File: config.mk
export PLATFORM = ihp-sg13g2
export DESIGN_NAME = seq_divider
export DESIGN_NICKNAME = d
export VERILOG_FILES = /design/src/rtl/seq_divider.sv
export SDC_FILE = /design/constraint.sdc
export NUM_CORES = 1
export LEC_CHECK = 0
export BUFFER_PORTS_ARGS = -buffer_cell sg13g2_buf_2
export CAP_MARGIN = 5
export CORE_MARGIN = 18
export CORE_UTILIZATION = 40
export DETAILED_ROUTE_END_ITERATION = 12
export GPL_ROUTABILITY_DRIVEN = 0
export PLACE_DENSITY = 0.57
export REMOVE_ABC_BUFFERS = 1
export SLEW_MARGIN = 20
export SYNTH_ARGS = -nofsm -noshare
export SYNTH_HDL_FRONTEND = slang
export SYNTH_SLANG_ARGS = --single-unit
export TNS_END_PERCENT = 20
File: constraint.sdc
create_clock -name clk -period 2.05 [get_ports clk]
set_clock_uncertainty 0.05 [all_clocks]
set_input_delay 0.41 -clock clk [delete_from_list [all_inputs] [get_ports clk]]
set_output_delay 0.41 -clock clk [all_outputs]
set_load 0.02 [all_outputs]
File: src/rtl/seq_divider.sv
// Multi-cycle restoring divider: N-bit dividend by M-bit divisor, one quotient
// bit per clock, start/done handshake with registered results.
module seq_divider #(
  parameter int N = 6,
  parameter int M = 3
) (
  input  logic         clk,
  input  logic         rst,
  input  logic         start,
  input  logic [N-1:0] dividend,
  input  logic [M-1:0] divisor,
  output logic         busy,
  output logic         done,
  output logic [N-1:0] quotient,
  output logic [M-1:0] remainder,
  output logic         div_by_zero
);

  localparam int CW = $clog2(N + 1);

  localparam logic [1:0] IDLE = 2'd0;
  localparam logic [1:0] RUN  = 2'd1;
  localparam logic [1:0] DONE = 2'd2;

  logic [1:0]    state_r;
  logic [1:0]    state_s;
  logic [N-1:0]  a_q;        // dividend shifts out the top, quotient bits shift in at the bottom
  logic [M-1:0]  b_q;
  logic [M:0]    r_q;
  logic [CW-1:0] cnt_r;
  logic          zero_r;
  logic [M:0]    t_s;
  logic [M:0]    r_next_s;
  logic          qbit_s;

  // One restoring step: trial subtract of the divisor from the shifted partial remainder.
  always_comb begin
    t_s      = {r_q[M-1:0], a_q[N-1]};
    r_next_s = t_s;
    qbit_s   = 1'b0;
    if (r_q[M] || (t_s >= {1'b0, b_q})) begin
      r_next_s = t_s - {1'b0, b_q};
      qbit_s   = 1'b1;
    end else begin
      r_next_s = t_s;
      qbit_s   = 1'b0;
    end
  end

  // Next-state logic; a zero divisor leaves RUN on its first cycle without iterating.
  always_comb begin
    state_s = state_r;
    case (state_r)
      IDLE: begin
        if (start) begin
          state_s = RUN;
        end else begin
          state_s = IDLE;
        end
      end
      RUN: begin
        if (zero_r || (cnt_r == CW'(1))) begin
          state_s = DONE;
        end else begin
          state_s = RUN;
        end
      end
      DONE:    state_s = IDLE;
      default: state_s = IDLE;
    endcase
  end

  // State, datapath and registered outputs.
  always_ff @(posedge clk or posedge rst) begin
    if (rst) begin
      state_r     <= IDLE;
      a_q         <= {N{1'b0}};
      b_q         <= {M{1'b0}};
      r_q         <= {(M+1){1'b0}};
      cnt_r       <= {CW{1'b0}};
      zero_r      <= 1'b0;
      busy        <= 1'b0;
      done        <= 1'b0;
      quotient    <= {N{1'b0}};
      remainder   <= {M{1'b0}};
      div_by_zero <= 1'b0;
    end else begin
      state_r <= state_s;
      busy    <= (state_s != IDLE);
      done    <= (state_s == DONE);
      case (state_r)
        IDLE: begin
          if (start) begin
            a_q    <= dividend;
            b_q    <= divisor;
            r_q    <= {(M+1){1'b0}};
            cnt_r  <= CW'(N);
            zero_r <= (divisor == {M{1'b0}});
          end
        end
        RUN: begin
          if (zero_r) begin
            quotient    <= {N{1'b1}};
            remainder   <= a_q[M-1:0];
            div_by_zero <= 1'b1;
          end else begin
            a_q   <= {a_q[N-2:0], qbit_s};
            r_q   <= r_next_s;
            cnt_r <= cnt_r - CW'(1);
            if (cnt_r == CW'(1)) begin
              quotient    <= {a_q[N-2:0], qbit_s};
              remainder   <= r_next_s[M-1:0];
              div_by_zero <= 1'b0;
            end
          end
        end
        default: begin
        end
      endcase
    end
  end

endmodule

# [Yosys cells after proc, flatten, opt, wreduce, memory -nomap -nowiden]
# Cells that the tools add are included.
[word_totals] out_inout_bits=12 elab_cells=49 regBits=31 inputBits=12
[classes] n_eq_ne=5 n_reduce_logical=10 magnitude_cmp=1 n_mux=20 addsub=2
[op_table] op="$mux W6" n=4
[op_table] op="$mux W3" n=4
[op_table] op="$mux W4" n=3
[op_table] op="$pmux W6 S2" n=1
[op_table] op="$pmux W4 S2" n=1
[op_table] op="$pmux W3 S2" n=1
[op_table] op="$reduce_bool A2 Y1" n=3
[op_table] op="$ge A4 B3 Y1" n=1
[op_table] op="$mux W1" n=4
[op_table] op="$ne A2 B2 Y1 const B" n=2
[op_table] op="$pmux W2 S2" n=1
[op_table] op="$reduce_and A2 Y1" n=2
[op_table] op="$sub A4 B3 Y4" n=1
[op_table] op="$eq A3 B1 Y1 const B" n=1
[op_table] op="$logic_not A3 Y1" n=1
[op_table] op="$reduce_and A3 Y1" n=1
[op_table] op="$sub A3 B1 Y3 const B" n=1
[op_table] op="$eq A2 B1 Y1 const B" n=1
[op_table] op="$eq A2 B2 Y1 const B" n=1
[op_table] op="$logic_not A2 Y1" n=1
[op_table] op="$logic_or A1 B1 Y1" n=2
[op_table] op="$mux W2" n=1

# [Longest topological paths before layout]
[logic_depth] word_depth=5 depth_mapped=7 ltp_nobuf=5

# [Least setup slack after synthesis]
# Ideal clock, no wire load.
[synth_timing] kind="input to register" from="in start" to="reg b_q[1]" path_slack_ns=0.892 required_time_ns=1.877 stages=4 arrival_time_ns=0.985 path_cell_list="inv_1 nor3_1 buf_2 mux2_2"
[synth_via] elab_chain_len=1
[synth_rtl] item="start: declaration" line="9" text="input logic start,"
[synth_rtl] item="$reduce_and A2 Y1 (no source line)"
[synth_rtl] item="end signal: assignment" line="78" text="b_q <= {M{1'b0}};"
[synth_rtl] item="end signal: assignment" line="95" text="b_q <= divisor;"
[synth_rtl] item="end: declaration" line="28" text="logic [M-1:0] b_q;"
# No other way between the ends.
# A chain may end at the register's enable or synchronous reset.

# [Worst setup path after layout]
[layout_timing] from="reg cnt_r[0]" to="reg remainder[2]"
[layout_via] elab_chain_len=3
[layout_rtl] item="start: declaration" line="30" text="logic [CW-1:0] cnt_r;"
[layout_rtl] item="start signal: assignment" line="80" text="cnt_r <= {CW{1'b0}};"
[layout_rtl] item="start signal: assignment" line="97" text="cnt_r <= CW'(N);"
[layout_rtl] item="start signal: assignment" line="109" text="cnt_r <= cnt_r - CW'(1);"
[layout_rtl] item="$eq A3 B1 Y1" line="110" text="if (cnt_r == CW'(1)) begin"
[layout_rtl] item="$reduce_bool A2 Y1 (no source line)"
[layout_rtl] item="$reduce_and A2 Y1 (no source line)"
[layout_rtl] item="end signal: assignment" line="85" text="remainder <= {M{1'b0}};"
[layout_rtl] item="end signal: assignment" line="104" text="remainder <= a_q[M-1:0];"
[layout_rtl] item="end signal: assignment" line="112" text="remainder <= r_next_s[M-1:0];"
[layout_rtl] item="end: declaration" line="15" text="output logic [M-1:0] remainder,"
# No other way between the ends.

==> metrics.txt <==
status=completed; Buf+Inv Stages, Crit Path=2; post-CTS setup buffers=0; Synth area leader=dfrbpq_1; Max VDD drop=2.481 mV; crit-path leading delay family=compound AO/OA/AOI/OAI gates; clock buffer depth=2; crit end category=register; critical path class=reg -> reg; Net Switching=around 0.74 mW; Critical R2R Launch=cnt_r[0]; largest net degree at the start of global routing=9; Flop pwr share=0.529; Metal3 Resource Use GR=0.07897; #FFs+latches synth=30; synthesized instance count=156; cell internal pwr=roughly 1.7 mW; max-slew violation count=0; first-pass GRT wire length=7466 µm; Top Usage Layer GRT=Metal2; GR Util Metal2=0.1331; commonest non-fill, non-tap cell in the layout=dfrbpq_1; # hold bufs at CTS=0; crit path launch=cnt_r[0]; Unique masters post-synth=26; setup tns final=0 ns; most frequent cells in the layout=dfrbpq_1 (30), buf_2 (23), nand2_1 (22); Core Rows=21; hpwl dp=3577 µm; remaining antenna violation count=0; I/O pin count=24; fin crit period=about 1.3 ns; slowest stage delay, CP=around 0.24 ns; CP max-delay cell=dfrbpq_1; gr ovfl total=0; post-route setup slack=between 0.7 and 0.8 ns; CP Cell Sequence=inv_1 > nor3_2 > o21ai_1 > buf_1 > a21oi_1 > a21o_1; Die ar.=between 10000 and 15000 µm²; RSZ-0062 raised after global routing=false; Max-slew headroom=0.8764; fmax=between 700 and 800 MHz; proportion of layout cells with a drive suffix above 1=0.2010; CTS tree=done; Synth area leaders=dfrbpq_1 (55%), nand2_1 (6.0%), o21ai_1 (4.8%); clock power share=0.124; pins over their fanout limit=0; initial core utilization=0.4131; Synth top area share=0.5526; hold_ws=~0.25 ns; Setup crit start kind=register; CTS Buf Count=9; number of tapcells=0; Worst-Skew Late Latency=between 0.2 and 0.25 ns; vias after detailed routing=~1100; DRT Pass-1 Iters=4; H-tree Lvls=3; Mapped Area=2660 µm²; Root Driver=buf_4; via/cell ratio=5.825; MaxCap Viol Count=0; WL/cell=approximately 24 µm; Logic pwr share=0.347; final-stage net count=~210; Port Buf Inserts=23; drt initial violations=66; CP Data Arrival Time=roughly 1.3 ns; HP Class=reg -> reg; pre-CTS WS=0.6921 ns; diode count=0; syn avg cell area=approximately 17 µm²; Die Ht=around 120 µm; Area Overhead vs Synth=13.23%; Hold Fails Final Rpt=0; Leak Pwr=~230 nW; switching share of total power=0.3009; core area=approximately 6400 µm²; Die Width=roughly 120 µm; initial antenna violation count=0; slew of the pin with the lowest slew margin=between 0.3 and 0.4 ns; drt total wl=roughly 4600 µm; Placed Cells=around 180; post-route insts no fill=194; Final setup viols=0; startpoint of the worst hold path=quotient[0]; GR Util Metal4=0; Pwr per Cell Area=811.3 nW/µm²; crit path max fanout=6; clock sink count=30; Gates resized, CTS repair=0; Yosys Warn Count=1; CP Data Required Time=2.10 ns; DRC violations left=0; Worst-path clk slew=around 0.040 ns; Synth Flop Type=dfrbpq_1; vias in the first global route=~1200; Tot GR Track Use=0.05128; Seq/Total Area, Yosys=0.5526; period utilisation layout=0.6185
power groups by stage:
stage	logic, mW	clock network (mW)	registers [mW]
after global routing	0.962	0.337	1.32
after detailed placement	0.859	0	1.30
after CTS	0.861	0.311	1.30
after global placement	0.839	0	1.30
final	0.847	0.303	1.29
after floorplan	0.554	0	1.33
kinds of logic after synthesis:
group	Yosys count	synth area share
muxes	6	0.04162
xor gates and xnor gates	4	0.02183
and+or+nand+nor	56	0.1828
AOI/OAI and AO/OA	36	0.1370
DFF	30	0.5526
buffers and inverters	24	0.06413
synth_stat cells, types with 3 or more instances:
cell type   n
dfrbpq_1   30
nand2_1    22
a21oi_1     7
inv_1      17
nand2b_1    4
nor2_1      9
nor2b_1     5
buf_4       3
and2_1      3
o21ai_1    14
xnor2_1     3
a22oi_1    11
or2_1       3
mux2_1      5
buf_2       3
metrics by stage:
step	power, mW	instance area [µm²]	utilization
floorplan	1.889	2589	-
global placement	2.136	2870	0.4458
detailed placement	2.162	2870	0.4458
CTS	2.468	3012	0.4677
global route	2.618	3012	0.4677
finish	2.443	3012	0.4677
sequential cells by signal, indices dropped and copies added, names as in the netlist:
name / cells
div_by_zero: 1
remainder: 3
busy: 1
b_q: 3
zero_r: 1
a_q: 6
quotient: 6
cnt_r: 3
state_r: 1
r_q: 4
done: 1
routing by layer:
| layer | wire [µm] | up-vias |
|---|---|---|
| Metal5 | 0 | - |
| Metal4 | 82 | 0 |
| Metal1 | - | 616 |
| Metal3 | 2118 | 14 |
| Metal2 | 2369 | 500 |
area by class of cell:
cell class	instances	area, µm²
Timing Repair Buffer	33	281.2
Sequential cell	30	1470
Fill cell	382	3427
Inverter	18	99.79
Multi-Input combinational cell	102	1020
Clock buffer	9	130.6
Clock inverter	2	10.89
worst min-delay path: stages, from the launching register on:
cell	delay (ns)
dfrbpq_1	0.18
inv_1	0.03
a22oi_1	0.05
path summary, 6_finish.rpt:
check | end | slack, ns | cells past startpoint
max reg2reg | remainder[2] | 0.78 | 6
max | remainder[2] | 0.78 | 6
min | quotient[0] | 0.25 | 2
min in group asynchronous | b_q[1] | 0.44 | 2
max in group asynchronous | remainder[0] | 1.01 | 4
min reg2reg | quotient[0] | 0.25 | 2
No activity file was read; power rests on OpenSTA's default activity.
